### config.mk
export PLATFORM = ihp-sg13g2
export DESIGN_NAME = cp_gpp_bridge_flat
export DESIGN_NICKNAME = d
export VERILOG_FILES = /design/src/rtl/cp_gpp_pkg.sv /design/src/rtl/cp_gpp_if.sv /design/src/rtl/word_fifo.sv /design/src/rtl/cp_gpp_bridge.sv /design/src/flat_wrapper.sv
export SDC_FILE = /design/constraint.sdc
export NUM_CORES = 1
export LEC_CHECK = 0
export BUFFER_PORTS_ARGS = -buffer_cell sg13g2_buf_2
export CAP_MARGIN = 20
export CORE_MARGIN = 20
export CORE_UTILIZATION = 55
export CTS_BUF_LIST = sg13g2_buf_4 sg13g2_buf_8
export DETAILED_ROUTE_END_ITERATION = 8
export GPL_TIMING_DRIVEN = 0
export PLACE_DENSITY = 0.86
export RECOVER_POWER = 100
export REMOVE_ABC_BUFFERS = 1
export SLEW_MARGIN = 10
export SYNTH_ARGS = -nofsm -noshare
export SYNTH_HDL_FRONTEND = slang
export SYNTH_SLANG_ARGS = --single-unit
### constraint.sdc
create_clock -name clk -period 3.1 [get_ports clk]
set_clock_uncertainty 0.2 [all_clocks]
set_input_delay 0.62 -clock clk [delete_from_list [all_inputs] [get_ports clk]]
set_output_delay 0.62 -clock clk [all_outputs]
set_load 0.005 [all_outputs]
### src/rtl/cp_gpp_pkg.sv
// Shared types and constants for the CP/GPP bridge.
package cp_gpp_pkg;

    localparam int unsigned WORD_W        = 16;
    localparam int unsigned DEPTH_DEFAULT = 8;

    typedef logic [WORD_W-1:0] word_t;

endpackage

### src/rtl/cp_gpp_if.sv
// GPP and network handshake signals of the bridge; slave = bridge side, master = environment.
interface cp_gpp_if;
    import cp_gpp_pkg::*;

    word_t gpp_tx_data;
    logic  gpp_trf_cp;
    logic  gpp_rx_read;
    word_t RAM_rx_data_out;
    logic  data_rx_flag;
    logic  tx_overflow;
    word_t net_tx_data;
    logic  net_tx_valid;
    logic  net_tx_ready;
    word_t net_rx_data;
    logic  net_rx_valid;
    logic  net_rx_ready;

    modport slave (
        input  gpp_tx_data, gpp_trf_cp, gpp_rx_read, net_tx_ready, net_rx_data, net_rx_valid,
        output RAM_rx_data_out, data_rx_flag, tx_overflow, net_tx_data, net_tx_valid,
               net_rx_ready
    );

    modport master (
        output gpp_tx_data, gpp_trf_cp, gpp_rx_read, net_tx_ready, net_rx_data, net_rx_valid,
        input  RAM_rx_data_out, data_rx_flag, tx_overflow, net_tx_data, net_tx_valid,
               net_rx_ready
    );

endinterface

### src/rtl/word_fifo.sv
// First-word-fall-through word FIFO; head reads as zero when empty.
module word_fifo
    import cp_gpp_pkg::*;
#(
    parameter int unsigned DEPTH = DEPTH_DEFAULT
) (
    input  logic                     clk_i,
    input  logic                     rst_i,
    input  logic                     push_i,
    input  logic                     pop_i,
    input  word_t                    din_i,
    output word_t                    dout_o,
    output logic [$clog2(DEPTH):0]   count_o,
    output logic                     full_o,
    output logic                     empty_o
);

    localparam int unsigned PtrW = $clog2(DEPTH);
    localparam int unsigned CntW = PtrW + 1;

    word_t             mem_q [DEPTH];
    logic [PtrW-1:0]   wptr_q, wptr_d;
    logic [PtrW-1:0]   rptr_q, rptr_d;
    logic [CntW-1:0]   cnt_q, cnt_d;
    logic              do_push, do_pop;

    assign empty_o = (cnt_q == '0);
    assign full_o  = (cnt_q == CntW'(DEPTH));
    assign count_o = cnt_q;
    assign dout_o  = empty_o ? '0 : mem_q[rptr_q];

    // A full FIFO still accepts a push when the head leaves on the same edge.
    assign do_pop  = pop_i && !empty_o;
    assign do_push = push_i && (!full_o || do_pop);

    always_comb begin
        wptr_d = wptr_q;
        rptr_d = rptr_q;
        cnt_d  = cnt_q;
        if (do_push) begin
            wptr_d = wptr_q + 1'b1;
        end
        if (do_pop) begin
            rptr_d = rptr_q + 1'b1;
        end
        if (do_push && !do_pop) begin
            cnt_d = cnt_q + 1'b1;
        end else if (do_pop && !do_push) begin
            cnt_d = cnt_q - 1'b1;
        end
    end

    always_ff @(posedge clk_i) begin
        if (rst_i) begin
            wptr_q <= '0;
            rptr_q <= '0;
            cnt_q  <= '0;
        end else begin
            wptr_q <= wptr_d;
            rptr_q <= rptr_d;
            cnt_q  <= cnt_d;
        end
    end

    always_ff @(posedge clk_i) begin
        if (!rst_i && do_push) begin
            mem_q[wptr_q] <= din_i;
        end
    end

endmodule

### src/rtl/cp_gpp_bridge.sv
// GPP <-> network bridge: TX and RX word FIFOs with sticky TX overflow.
// Optional internal loopback (TX head -> RX) when CP_LOOPBACK_EN is defined.
module cp_gpp_bridge
    import cp_gpp_pkg::*;
#(
    parameter int unsigned DEPTH = DEPTH_DEFAULT
) (
    input logic      clk,
    input logic      rst,
`ifdef CP_LOOPBACK_EN
    input logic      loopback_en,
`endif
    cp_gpp_if.slave  bus
);

    localparam int unsigned CntW = $clog2(DEPTH) + 1;

    logic            tx_push, tx_pop, tx_full, tx_empty;
    logic            rx_push, rx_pop, rx_full, rx_empty;
    logic [CntW-1:0] tx_count, rx_count;
    word_t           tx_head, rx_head, rx_din;
    logic            tx_overflow_d, tx_overflow_q;

    always_comb begin
`ifdef CP_LOOPBACK_EN
        tx_pop  = !tx_empty && (loopback_en ? !rx_full : bus.net_tx_ready);
        rx_push = loopback_en ? tx_pop : (bus.net_rx_valid && !rx_full);
        rx_din  = loopback_en ? tx_head : bus.net_rx_data;
`else
        tx_pop  = !tx_empty && bus.net_tx_ready;
        rx_push = bus.net_rx_valid && !rx_full;
        rx_din  = bus.net_rx_data;
`endif
        tx_push       = bus.gpp_trf_cp && (!tx_full || tx_pop);
        rx_pop        = bus.gpp_rx_read && !rx_empty;
        tx_overflow_d = tx_overflow_q || (bus.gpp_trf_cp && tx_full && !tx_pop);
    end

    always_ff @(posedge clk) begin
        if (rst) begin
            tx_overflow_q <= 1'b0;
        end else begin
            tx_overflow_q <= tx_overflow_d;
        end
    end

    word_fifo #(
        .DEPTH (DEPTH)
    ) u_tx_fifo (
        .clk_i   (clk),
        .rst_i   (rst),
        .push_i  (tx_push),
        .pop_i   (tx_pop),
        .din_i   (bus.gpp_tx_data),
        .dout_o  (tx_head),
        .count_o (tx_count),
        .full_o  (tx_full),
        .empty_o (tx_empty)
    );

    word_fifo #(
        .DEPTH (DEPTH)
    ) u_rx_fifo (
        .clk_i   (clk),
        .rst_i   (rst),
        .push_i  (rx_push),
        .pop_i   (rx_pop),
        .din_i   (rx_din),
        .dout_o  (rx_head),
        .count_o (rx_count),
        .full_o  (rx_full),
        .empty_o (rx_empty)
    );

    assign bus.net_tx_data     = tx_head;
    assign bus.RAM_rx_data_out = rx_head;
    assign bus.data_rx_flag    = (rx_count != '0);
    assign bus.tx_overflow     = tx_overflow_q;
`ifdef CP_LOOPBACK_EN
    assign bus.net_tx_valid = (tx_count != '0) && !loopback_en;
    assign bus.net_rx_ready = !rx_full && !rst && !loopback_en;
`else
    assign bus.net_tx_valid = (tx_count != '0);
    assign bus.net_rx_ready = !rx_full && !rst;
`endif

endmodule

### src/flat_wrapper.sv
// flat-port wrapper written by rule: the top's interface ports become plain ports
module cp_gpp_bridge_flat import cp_gpp_pkg::*;
#(
    parameter int unsigned DEPTH = DEPTH_DEFAULT
)
  (clk, rst, bus_gpp_tx_data, bus_gpp_trf_cp, bus_gpp_rx_read, bus_net_tx_ready, bus_net_rx_data, bus_net_rx_valid, bus_RAM_rx_data_out, bus_data_rx_flag, bus_tx_overflow, bus_net_tx_data, bus_net_tx_valid, bus_net_rx_ready);
  cp_gpp_if bus_i ();
  input logic clk;
  input logic rst;
  input wire logic [$bits(bus_i.gpp_tx_data)-1:0] bus_gpp_tx_data;
  input wire logic [$bits(bus_i.gpp_trf_cp)-1:0] bus_gpp_trf_cp;
  input wire logic [$bits(bus_i.gpp_rx_read)-1:0] bus_gpp_rx_read;
  input wire logic [$bits(bus_i.net_tx_ready)-1:0] bus_net_tx_ready;
  input wire logic [$bits(bus_i.net_rx_data)-1:0] bus_net_rx_data;
  input wire logic [$bits(bus_i.net_rx_valid)-1:0] bus_net_rx_valid;
  output wire logic [$bits(bus_i.RAM_rx_data_out)-1:0] bus_RAM_rx_data_out;
  output wire logic [$bits(bus_i.data_rx_flag)-1:0] bus_data_rx_flag;
  output wire logic [$bits(bus_i.tx_overflow)-1:0] bus_tx_overflow;
  output wire logic [$bits(bus_i.net_tx_data)-1:0] bus_net_tx_data;
  output wire logic [$bits(bus_i.net_tx_valid)-1:0] bus_net_tx_valid;
  output wire logic [$bits(bus_i.net_rx_ready)-1:0] bus_net_rx_ready;
  assign bus_i.gpp_tx_data = bus_gpp_tx_data;
  assign bus_i.gpp_trf_cp = bus_gpp_trf_cp;
  assign bus_i.gpp_rx_read = bus_gpp_rx_read;
  assign bus_i.net_tx_ready = bus_net_tx_ready;
  assign bus_i.net_rx_data = bus_net_rx_data;
  assign bus_i.net_rx_valid = bus_net_rx_valid;
  assign bus_RAM_rx_data_out = bus_i.RAM_rx_data_out;
  assign bus_data_rx_flag = bus_i.data_rx_flag;
  assign bus_tx_overflow = bus_i.tx_overflow;
  assign bus_net_tx_data = bus_i.net_tx_data;
  assign bus_net_tx_valid = bus_i.net_tx_valid;
  assign bus_net_rx_ready = bus_i.net_rx_ready;
  cp_gpp_bridge #(.DEPTH(DEPTH)) u_core (.clk(clk), .rst(rst), .bus(bus_i));
endmodule
# Word level (Yosys, flattened, before mapping)
# Memory sizes are Yosys's and may differ from the RTL's. A register that Yosys moved wholly into a read port is not among the register bits.
# Cells that the tools add are included.
# W data, S select, Z words.
# totals
ff_bits	21
mem_bits_rw	256
inputBits	38
output_inout_bits	36
wordCells	70
mem_count	2
# mem_list
name	depth	word_bits	read_ports	rd_ports_with_merged_regs	wr	line	source
u_core.u_rx_fifo.mem_q	8	16	1	1	1	word_fifo.sv:21	word_t mem_q [DEPTH];
u_core.u_tx_fifo.mem_q	8	16	1	1	1	word_fifo.sv:21	
# classes
n_addsub	8
eq_ne	2
mux	14
n_reduce_logical	37
# op_table
operator	count
$mux W16	2
$logic_and A1 B1 Y1	17
$mux W4	4
$add A3 B1 Y3 const B	4
$mux W3	4
$logic_not A1 Y1	10
$add A4 B1 Y4 const B	2
$eq A4 B4 Y1 const B	2
$logic_not A4 Y1	2
$reduce_bool A4 Y1	2
$sub A4 B1 Y4 const B	2
$logic_or A1 B1 Y1	4
$mux W1	4
$reduce_bool A2 Y1	2

# Depth between registers and ports, before layout
# Gate-level depths: netlist of the first run.
# depth
ltp_word	10
depth_mapped	8
mapped_depth_nobuf	6

# Hierarchy
# From an unflattened synthesis of the first run, not the netlist that was laid out.
# unflattened
hier_cells	922
hier_area_um2	24422.4
# modules_own_cells
mod	n_inst	cells_each	area_per_inst_um2	seq_area_each_um2
word_fifo	2	454	12126.8	6907.4
cp_gpp_bridge	1	14	168.7	49.0

# Worst setup path before layout of the first run
# Ideal clock, no wire load.
# synth_path
kind	input -> output
from	input rst
to	output bus_net_rx_ready
arrival_time_ns	0.935
setup_slack_ns	1.345
cell_stages	3
path_buffers	2
cell_sequence	buf_2 > buf_1 > a21oi_1
# synth_between
elab_chain_cells	2
# synth_lines
item	line	source
from (decl)	flat_wrapper.sv:9	input logic rst;
$logic_not A1 Y1	cp_gpp_bridge.sv:84	assign bus.net_rx_ready = !rx_full && !rst;
$logic_and A1 B1 Y1	cp_gpp_bridge.sv:84	
to (decl)	flat_wrapper.sv:21	output wire logic [$bits(bus_i.net_rx_ready)-1:0] bus_net_rx_ready;
# No other way between the ends.

==> results of run 1 <==
## worst max-delay path by stage
stage,end,start,slack (ns)
after detailed placement,u_core.u_rx_fifo.mem_q[7][4]$_DFFE_PP_,rst,0.21
after global placement,u_core.u_rx_fifo.mem_q[3][2]$_DFFE_PP_,rst,-0.06
after global routing,bus_net_tx_data[9],u_core.u_tx_fifo.count_o[0]$_SDFFE_PP0P_,0.07
after CTS,bus_net_tx_data[4],u_core.u_tx_fifo.count_o[0]$_SDFFE_PP0P_,0.19
after floorplan,bus_RAM_rx_data_out[0],register,0.70
final,bus_net_tx_data[2],register,0.22
## cell type report
cell class | count | area share [%]
Clock buffer | 49 | 4.183
Sequential cell | 283 | 50.18
Timing Repair Buffer | 154 | 4.282
Tie cell | 283 | 7.434
Multi-Input combinational cell | 557 | 33.69
Inverter | 10 | 0.1970
Clock inverter | 1 | 0.03940
## power groups by stage
| stage | combinational, mW | clock [mW] | sequential [mW] |
|---|---|---|---|
| after floorplan | 0.799 | 0 | 5.90 |
| after global placement | 1.09 | 0 | 5.99 |
| after detailed placement | 1.18 | 0 | 5.94 |
| after CTS | 1.19 | 2.09 | 5.89 |
| after global routing | 1.27 | 2.22 | 5.93 |
| final | 1.15 | 2.08 | 5.89 |
## kinds of logic (layout without fill, tap and decap cells)
family                    Yosys count  in the layout
and+or+nand+nor                   161            161
buffers and inverters             124            214
xor gates and xnor gates            9              9
muxes                             323            323
other                               1            283
AOI/OAI and AO/OA                  64             64
DFF                               283            283
## per-layer routing
metal	vias to the layer above	GRT usage, %	part of all wire (%)
Metal4	0	0.04066	1.6
Metal1	4191	-	-
Metal2	3614	20.81	54
Metal5	-	0	0
Metal3	119	13.80	44
## cells in the mapped netlist, types with 4 or more instances
cell and instances:
nor2_1 20, nand2b_1 38, nor2b_1 13, o21ai_1 9, mux4_1 64, nand3_1 8
nor3_1 4, buf_2 13, nand2_1 46, buf_16 6, buf_1 62, nand4_1 5
or2_1 4, buf_4 13, mux2_1 259, nor4_2 4, inv_1 9, buf_8 20
a21oi_1 46, dfrbpq_1 283, xor2_1 6, nor4_1 4
## registers in the layout (all words and copies together) (netlist names), named ones only
register                  cells
u_core.u_rx_fifo.wptr_q       3
u_core.u_tx_fifo.mem_q      128
u_core.u_tx_fifo.rptr_q       3
u_core.bus.tx_overflow        1
u_core.u_rx_fifo.rptr_q       3
u_core.u_rx_fifo.count_o      4
u_core.u_tx_fifo.count_o      4
u_core.u_tx_fifo.wptr_q       3
u_core.u_rx_fifo.mem_q      128
## metrics by stage
stage / instance area [um^2] / std cells / total power, mW / setup WS (ns)
after CTS: 27750 / 1337 / 9.173 / 0.1923
after floorplan: 25340 / 1133 / 6.702 / 0.6978
after detailed placement: 26590 / 1287 / 7.121 / 0.2051
final: 27630 / 1337 / 9.129 / 0.2167
after global placement: 26000 / 1206 / 7.079 / -0.05891
after global routing: 27630 / 1337 / 9.422 / 0.07213
## critical path: stages (launching register included)
cell and delay [ns]:
dfrbpq_1 0.17, buf_1 0.19, buf_1 0.39, buf_1 0.45, mux4_1 0.34, nand2_1 0.06
a21oi_1 0.08, buf_1 0.10
==> qor.yml, run 1 <==
critical_path:
  critPathMaxFanout: 8
  crit_arrival_ns: 2.06
  crit_path_end_kind: "output pin"
  reg2reg_depth: 7
  start_kind: "register"
  cp.required_ns: 2.28
  r2r_start: "u_core.u_tx_fifo.count_o[0]$_SDFFE_PP0P_"
  rr_endpoint: "u_core.u_tx_fifo.mem_q[3][2]$_DFFE_PP_"
  r2r_setup_slack_ns: 0.74
  criticalPathCategory: "reg2out"
worst_hold_path:
  whs_endpoint: "u_core.bus.tx_overflow$_SDFF_PP0_"
  min_from: "u_core.bus.tx_overflow$_SDFF_PP0_"
  hp-class: "reg2reg"
  hold_depth: 2
detailed_routing:
  vias: 7924
  routed_wl_mm: 41.43
  wl_metal4_um: 669
  vias_per_cell: 5.927
  drtPass1Iterations: 4
  wl_metal3_mm: 18.43
  wirelength_metal2_mm: 22.33
  post-route-drc-count: 0
  wl_per_cell_um: 30.99
  drt-initial-drc-count: 402
  ant_nets: 0
synth:
  synth_mux_area_share_pct: 28.79
  syn-cell-area_um2: 24790
  synth_compound_area_share_pct: 2.495
  synth_simple_gate_area_share_pct: 5.957
  synth-seq-area-share_pct: 55.92
  yosys_warnings: 1
  yosys.area.top_type: "dfrbpq_1"
  syn_inst: 965
  synth_cell_type_count: 38
  avgSynthCellArea_um2: 25.69
  synth-xor-area-share_pct: 0.5269
  ys_seq_elements: 283
  synth_area_leaders: "dfrbpq_1 (56%), mux2_1 (19%), mux4_1 (9.8%)"
  synth_flop_cell: "dfrbpq_1"
  synth_comb_area_leader: "multiplexers"
  synth_top_area_share_pct: 55.92
die:
  rows: 55
  die_area_um2: 63660
  io_pins: 74
  dieWidth_um: 252.3
  initial_utilization_pct: 56.33
  tapCellCount: 0
  core-area_um2: 44010
  die_h_um: 252.3
place:
  portBuffers: 73
  gpl.final_weighted_congestion: 0.4905
  dp_hpwl_mm: 29.99
power_and_ir_drop:
  ir_drop_mv: 3.409
  p_leak_nw: 1196
  switching_share_pct: 17.81
  power_frac_comb_pct: 12.6
  power_frac_clock_pct: 22.8
  seq_power_share_pct: 64.6
  intPower_mw: 7.502
  power_density_nw_per_um2: 330.4
  p_sw_mw: 1.626
clock_network:
  cts.sink_count: 283
  cts-buffers-inserted: 45
  cts_setup_buffers: 0
  cts-root-buf: "buf_8"
  insertion_delay_ns: 0.28
  cts_tree: "built"
  clock_path_buffers: 3
  htree_levels: 3
  cts_resized: 0
  ctsHoldBuffers: 0
  cts.clk_slew.worst_paths_ns: 0.03
timing:
  holdWs_ns: 0.1066
  rsz0062_at_grt: "false"
  report.final.hold_viol_count: 0
  maxSlewHeadroom_pct: 81.94
  report.final.slew_viol_count: 0
  max_clock_freq_ghz: 0.3468
  worst_pin_slew_ns: 0.4527
  period_needed_ns: 2.883
  fanout_violations: 0
  finalSetupViolCount: 0
  period_share_pct: 93.01
  fin_setup_tns_ns: 0
global_routing:
  grt_remaining_overflow: 0
  grt_pass1_wl_mm: 63.29
  grtUsageTotal_pct: 8.478
  antenna_found_initial: 0
  grt_max_degree: 9
  first_global_vias: 8564
final_layout:
  num-nets-final: 1372
  syn_to_final_growth_pct: 11.45
  layout_common_cells: "dfrbpq_1 (283), tiehi (283), mux2_1 (259)"
  multiInputGateArea_um2: 9308
  n_antenna_cell: 0
  fin_util_pct: 62.78
  regArea_um2: 13860
  drive_gt1_share_pct: 6.806
  n_fill_cell: 2031
run:
  cap_violations: 0
run_status:
  status: "completed"
Power figures use the tool's default switching activity.
==> run 2, diff against run 1 <==
Settings changed: CORE_ASPECT_RATIO set to 1.75.
==> qor.yml, run 2 (same netlist as run 1, synthesis figures left out) <==
detailed_routing:
  drt-initial-drc-count: 338  # -16%
  wl_per_cell_um: 30.88  # -0.35%
  wirelength_metal2_mm: 23.93  # +7.2%
  vias_per_cell: 5.988  # +1.0%
  wl_metal4_mm: 1.396  # +110%
  wl_metal3_mm: 15.95  # -13%
  routed_wl_mm: 41.29  # -0.35%
  drtPass1Iterations: 4  # unchanged
  ant_nets: 0  # unchanged
  vias: 8006  # +1.0%
  post-route-drc-count: 0  # unchanged
global_routing:
  grt_pass1_wl_mm: 63.19  # -0.16%
  grtUsageTotal_pct: 8.554  # +0.075 points
  antenna_found_initial: 0  # unchanged
  grt_remaining_overflow: 0  # unchanged
  grt_max_degree: 9  # unchanged
  first_global_vias: 8608  # +0.51%
final_layout:
  layout_common_cells: "dfrbpq_1 (283), tiehi (283), mux2_1 (259)"
  n_fill_cell: 2051  # +0.98%
  design_area_um2: 27620  # about the same
  num-nets-final: 1372  # unchanged
  n_antenna_cell: 0  # unchanged
  instances_no_fill: 1337  # unchanged
  syn_to_final_growth_pct: 11.42  # about the same
  largestRegisters: "u_core.u_rx_fifo.mem_q x128, u_core.u_tx_fifo.mem_q x128"
  drive_gt1_share_pct: 6.731  # -0.075 points
timing:
  fanout_violations: 0  # unchanged
  maxSlewHeadroom_pct: 80.94  # -1.0 points
  period_needed_ns: 2.945  # +0.06178 ns
  finalSetupViolCount: 0  # unchanged
  max_clock_freq_ghz: 0.3395  # -2.1%
  rsz0062_at_grt: "false"
  period_share_pct: 95.00  # +2.0 points
  report.final.slew_viol_count: 0  # unchanged
  worst_pin_slew_ns: 0.4778  # +0.02508 ns
  report.final.hold_viol_count: 0  # unchanged
  fin_setup_tns_ns: 0  # unchanged
clock_network:
  cts_tree: "built"
  cts_setup_buffers: 0  # unchanged
  clock_path_buffers: 3  # unchanged
  cts.clk_slew.worst_paths_ns: 0.03  # about the same
  cts.sink_count: 283  # unchanged
  htree_levels: 3  # unchanged
  cts-root-buf: "buf_8"
  ctsHoldBuffers: 0  # unchanged
  cts-buffers-inserted: 45  # unchanged
  insertion_delay_ns: 0.29  # about the same
critical_path:
  critPathMaxFanout: 8  # unchanged
  timing.critical_path.buf_inv: 4  # unchanged
  r2r_setup_slack_ns: 0.75  # about the same
  path_cells: "buf_1 -> buf_1 -> buf_1 -> mux4_1 -> nand2_1 -> a21oi_1 -> buf_1"
  crit_path_end_kind: "output pin"
  crit_path_end: "bus_RAM_rx_data_out[2]"
  crit_arrival_ns: 2.13  # +0.07 ns
  slowest_delay_ns: 0.44  # about the same
  crit_top_cell: "buf_1"
  path_delay_family: "buffers and inverters"
  start_kind: "register"
  r2r_start: "u_core.u_tx_fifo.count_o[0]$_SDFFE_PP0P_"
  critPathSlowestCell: "buf_1"
  worst-path-stages: 7  # unchanged
  cp.required_ns: 2.28  # about the same
  reg2reg_depth: 7  # unchanged
  criticalPathCategory: "reg2out"
  rr_endpoint: "u_core.u_tx_fifo.mem_q[3][15]$_DFFE_PP_"
place:
  dp_hpwl_mm: 30.41  # +1.4%
  portBuffers: 73  # unchanged
  dp_cells: 1287  # unchanged
  gpl.final_weighted_congestion: 0.4943  # +0.77%
  placed_cell_area_um2: 26590  # unchanged
worst_hold_path:
  min_from: "u_core.bus.tx_overflow$_SDFF_PP0_"
  hp-class: "reg2reg"
die:
  initial_utilization_pct: 56.04  # -0.29 points
  dieWidth_um: 200.5  # -21%
  tapCellCount: 0  # unchanged
  rows: 73  # +33%
  core-area_um2: 44240  # +0.52%
  io_pins: 74  # unchanged
  die_area_um2: 64330  # +1.1%
  die_h_um: 320.9  # +27%
power_and_ir_drop:
  p_leak_nw: 1210  # +1.1%
  power_density_nw_per_um2: 330.4  # about the same
  ir_drop_mv: 3.484  # +2.2%
run:
  cap_violations: 0  # unchanged
run_status:
  status: "completed"
==> run 2: layout make-up <==
cell class	count	area, um^2	area share (%)
flip-flops and latches	283	13860	50.19
multi-input cells	557	9301	33.67
tie cells	283	2054	7.436
repair buffers	154	1183	4.283
clock buffers	49	1156	4.184
inverters	10	54.43	0.1971
clock inverters	1	10.89	0.03941
==> run 2: worst min-delay path by stage <==
stage | slack [ns] | end | depth (start not counted)
finish | 0.1 | u_core.bus.tx_overflow$_SDFF_PP0_ | 2
global route | 0.12 | u_core.u_rx_fifo.mem_q[4][1]$_DFFE_PP_ | 1
CTS | 0.11 | u_core.bus.tx_overflow$_SDFF_PP0_ | 2
detailed placement | 0.1 | u_core.bus.tx_overflow$_SDFF_PP0_ | 2
global placement | 0.08 | u_core.bus.tx_overflow$_SDFF_PP0_ | 2
floorplan | 0.07 | u_core.bus.tx_overflow$_SDFF_PP0_ | 2
==> run 2: worst register-to-register path, stage delays in order (launching register included) <==
cell and delay (ns):
dfrbpq_1 0.23, buf_1 0.18, nor3_2 0.11, a21o_1 0.21, nor3_1 0.37, buf_1 0.35
buf_1 0.35, mux2_1 0.24
==> run 2: routing by layer <==
| metal | GRT usage (%) | part of all wire [%] |
|---|---|---|
| Metal5 | 0 | 0.019 |
| Metal4 | 0.3793 | 3.4 |
| Metal3 | 11.79 | 39 |
| Metal2 | 23.21 | 58 |
==> run 2: what timing repair did <==
item | CTS | global route
endpoints found under the setup margin | 0 | 1
hold endpoints to repair | 0 | 0
gates resized for setup | 0 | 1
==> run 2: metrics by stage <==
step | hold WS (ns) | worst slack [ns] | utilization [%] | total power, mW
global route | 0.1248 | 0.01789 | 62.44 | 9.420
floorplan | 0.07083 | 0.6978 | - | 6.702
CTS | 0.1055 | 0.1115 | 62.74 | 9.188
finish | 0.09521 | 0.1549 | 62.44 | 9.127
detailed placement | 0.09732 | 0.3417 | 60.10 | 7.125
global placement | 0.08387 | -0.01086 | 58.77 | 7.082
==> run 2: power breakdown <==
part | switching [mW] | total [mW] | internal, mW
clock | 0.913 | 2.08 | 1.17
sequential | 0.206 | 5.89 | 5.69
combinational | 0.506 | 1.15 | 0.647
total | 1.62 | 9.13 | 7.50
==> run 3, diff against run 2 <==
Settings changed: SYNTH_HIERARCHICAL set to 1.
==> qor.yml, run 3 <==
place:
  dp_cells: 1246  # -3.2%
  portBuffers: 73  # unchanged
  gpl.final_weighted_congestion: 0.4999  # +1.1%
  dp_hpwl_mm: 30.45  # +0.15%
  placed_cell_area_um2: 26260  # -1.2%
final_layout:
  fin_util_pct: 62.38  # about the same
  syn_to_final_growth_pct: 11.98
  num-nets-final: 1331  # -3.0%
  largestRegisters: "u_core/u_rx_fifo/mem_q x128, u_core/u_tx_fifo/mem_q x128"
  design_area_um2: 27350  # -0.99%
  layout_common_cells: "dfrbpq_1 (283), tiehi (283), mux2_1 (244)"
  n_antenna_cell: 0  # unchanged
  instances_no_fill: 1296  # -3.1%
  drive_gt1_share_pct: 8.719  # +2.0 points
synth:
  ys_seq_elements: 283  # unchanged
  synth_compound_area_share_pct: 2.595  # +0.10 points
  synth_cell_type_count: 38  # unchanged
  synth_area_leaders: "dfrbpq_1 (57%), mux2_1 (18%), mux4_1 (10%)"
  synth_mux_area_share_pct: 29.26  # +0.47 points
  synth.most_common_cell: "dfrbpq_1"
  yosys_warnings: 6  # +5
  synthTopCellsByCount: "dfrbpq_1 (283), mux2_1 (244), mux4_1 (64)"
  yosys.area.top_type: "dfrbpq_1"
  syn_inst: 922  # -4.5%
  synth_simple_gate_area_share_pct: 3.677  # -2.3 points
  synth-xor-area-share_pct: 0.8321  # +0.31 points
  synth_top_area_share_pct: 56.77  # +0.85 points
  synth_flop_cell: "dfrbpq_1"
  avgSynthCellArea_um2: 26.49  # +3.1%
  syn-cell-area_um2: 24420  # -1.5%
  synth_comb_area_leader: "multiplexers"
  synth-seq-area-share_pct: 56.77  # +0.85 points
detailed_routing:
  drtPass1Iterations: 4  # unchanged
  ant_nets: 0  # unchanged
  vias_per_cell: 6.029  # +0.69%
  routed_wl_mm: 41.15  # -0.34%
  post-route-drc-count: 0  # unchanged
  vias: 7814  # -2.4%
  wl_metal4_mm: 2.280  # +63%
  drt-initial-drc-count: 354  # +4.7%
  wirelength_metal2_mm: 23.67  # -1.1%
  wl_metal3_mm: 15.19  # -4.8%
  wl_per_cell_um: 31.75  # +2.8%
worst_hold_path:
  hp-class: "reg2reg"
global_routing:
  grt_remaining_overflow: 0  # unchanged
  grtUsageTotal_pct: 8.587  # +0.034 points
  first_global_vias: 8381  # -2.6%
  grt_max_degree: 9  # unchanged
  antenna_found_initial: 1  # +1
  grt_pass1_wl_mm: 62.41  # -1.2%
power_and_ir_drop:
  totalPowerFinal_mw: 8.964  # -1.8%
  p_leak_nw: 1209  # about the same
  power_density_nw_per_um2: 327.7  # -0.81%
  ir_drop_mv: 8.719  # +150%
critical_path:
  critPathSlowestCell: "buf_1"
  rr_endpoint: "u_core/u_tx_fifo/mem_q[3][0]$_DFFE_PP_"
  r2r_start: "u_core/u_tx_fifo/count_o[2]$_SDFFE_PP0P_"
  slowest_delay_ns: 0.45  # about the same
  r2r_setup_slack_ns: 0.24  # -0.51 ns
  critPathMaxFanout: 8  # unchanged
  path_cells: "buf_1 -> buf_1 -> buf_1 -> mux4_1 -> a22oi_1 -> inv_1 -> buf_1"
  reg2reg_depth: 10  # +3
  crit_arrival_ns: 2.07  # -0.06 ns
  cp.required_ns: 2.28  # about the same
  crit_path_end_kind: "output pin"
  crit_top_cell: "buf_1"
  crit_path_end: "bus_RAM_rx_data_out[2]"
  criticalPathCategory: "reg2out"
  start_kind: "register"
timing:
  period_share_pct: 93.25  # -1.8 points
  max_clock_freq_ghz: 0.3459  # +1.9%
  fanout_violations: 0  # unchanged
  period_needed_ns: 2.891  # -0.05448 ns
  report.final.slew_viol_count: 0  # unchanged
  worst_pin_slew_ns: 0.5146  # +0.03674 ns
  finalSetupViolCount: 0  # unchanged
  fin_setup_tns_ns: 0  # unchanged
  maxSlewHeadroom_pct: 79.48  # -1.5 points
  rsz0062_at_grt: "false"
  report.final.hold_viol_count: 0  # unchanged
die:
  die_h_um: 318.8  # -0.65%
  tapCellCount: 0  # unchanged
  initial_utilization_pct: 55.71  # -0.33 points
  core-area_um2: 43840  # -0.90%
  die_area_um2: 63530  # -1.2%
  rows: 73  # unchanged
  io_pins: 74  # unchanged
  dieWidth_um: 199.3  # -0.60%
clock_network:
  cts_resized: 0  # unchanged
  insertion_delay_ns: 0.28  # about the same
  htree_levels: 3  # unchanged
  cts_setup_buffers: 0  # unchanged
  cts-root-buf: "buf_8"
  cts_tree: "built"
  cts.sink_count: 283  # unchanged
  cts-buffers-inserted: 45  # unchanged
  clock_path_buffers: 3  # unchanged
  ctsHoldBuffers: 0  # unchanged
  cts.clk_slew.worst_paths_ns: 0.03  # about the same
run:
  cap_violations: 0  # unchanged
run_status:
  status: "completed"
run 3: cell types whose count changed in the layout (fill, tap and decap cells not counted), moves of 10 or more:
| cell | change |
|---|---|
| inv_1 | +37 |
| nand2_1 | -34 |
| nand2b_1 | -33 |
| a21oi_1 | -32 |
| a22oi_1 | +32 |
| mux2_1 | -15 |
| mux2_2 | +14 |
| buf_1 | -10 |
run 3: metrics by stage:
step                hold WS, ns  setup slack (ns)
floorplan               0.07083            0.6085
global placement        0.08362           -0.3296
detailed placement      0.08517            0.2069
CTS                     0.09631            0.1260
global route             0.1125           0.02095
finish                  0.08997            0.2093
run 3: logic make-up (layout without fill, tap and decap cells):
| family | count (synthesis) | count (layout) |
|---|---|---|
| xor gates and xnor gates | 14 | 14 |
| muxes | 322 | 322 |
| buffers and inverters | 151 | 245 |
| and+or+nand+nor | 89 | 89 |
| AOI/OAI and AO/OA | 60 | 60 |
| DFF | 283 | 283 |
| other | 3 | 283 |
run 3: worst min path at each step:
stage	start	end	slack (ns)	depth (start not counted)
after floorplan	u_core/bus.tx_overflow$_SDFF_PP0_	u_core/bus.tx_overflow$_SDFF_PP0_	0.07	2
final	u_core/bus.tx_overflow$_SDFF_PP0_	u_core/bus.tx_overflow$_SDFF_PP0_	0.09	2
after detailed placement	u_core/bus.tx_overflow$_SDFF_PP0_	u_core/bus.tx_overflow$_SDFF_PP0_	0.09	2
after global placement	u_core/bus.tx_overflow$_SDFF_PP0_	u_core/bus.tx_overflow$_SDFF_PP0_	0.08	2
after CTS	u_core/bus.tx_overflow$_SDFF_PP0_	u_core/bus.tx_overflow$_SDFF_PP0_	0.1	2
after global routing	u_core/bus.tx_overflow$_SDFF_PP0_	u_core/bus.tx_overflow$_SDFF_PP0_	0.11	2
run 3: power by group:
group          internal, mW  total [mW]  switching [mW]
Clock                  1.17        2.08           0.909
Sequential             5.68        5.88           0.192
Combinational         0.590        1.01           0.420
run 3: layout make-up:
class | count | area (um^2)
clock inverter | 1 | 10.89
tie | 283 | 2054
sequential | 283 | 13860
inverter | 47 | 255.8
multi-input combinational | 485 | 8863
fill | 1996 | 16490
timing repair buffer | 148 | 1147
clock buffer | 49 | 1156
run 3: layer usage:
metal	GRT usage (%)	part of all wire, %
Metal5	0	0.015
Metal4	0.2891	5.5
Metal3	11.42	37
Metal2	23.97	58
run 3: critical path, delay by kind of cell (launching register included):
kind            cells  cell delay, ns
compound gates      1            0.11
buf+inv             5            1.18
flops               1            0.17
mux                 1            0.33
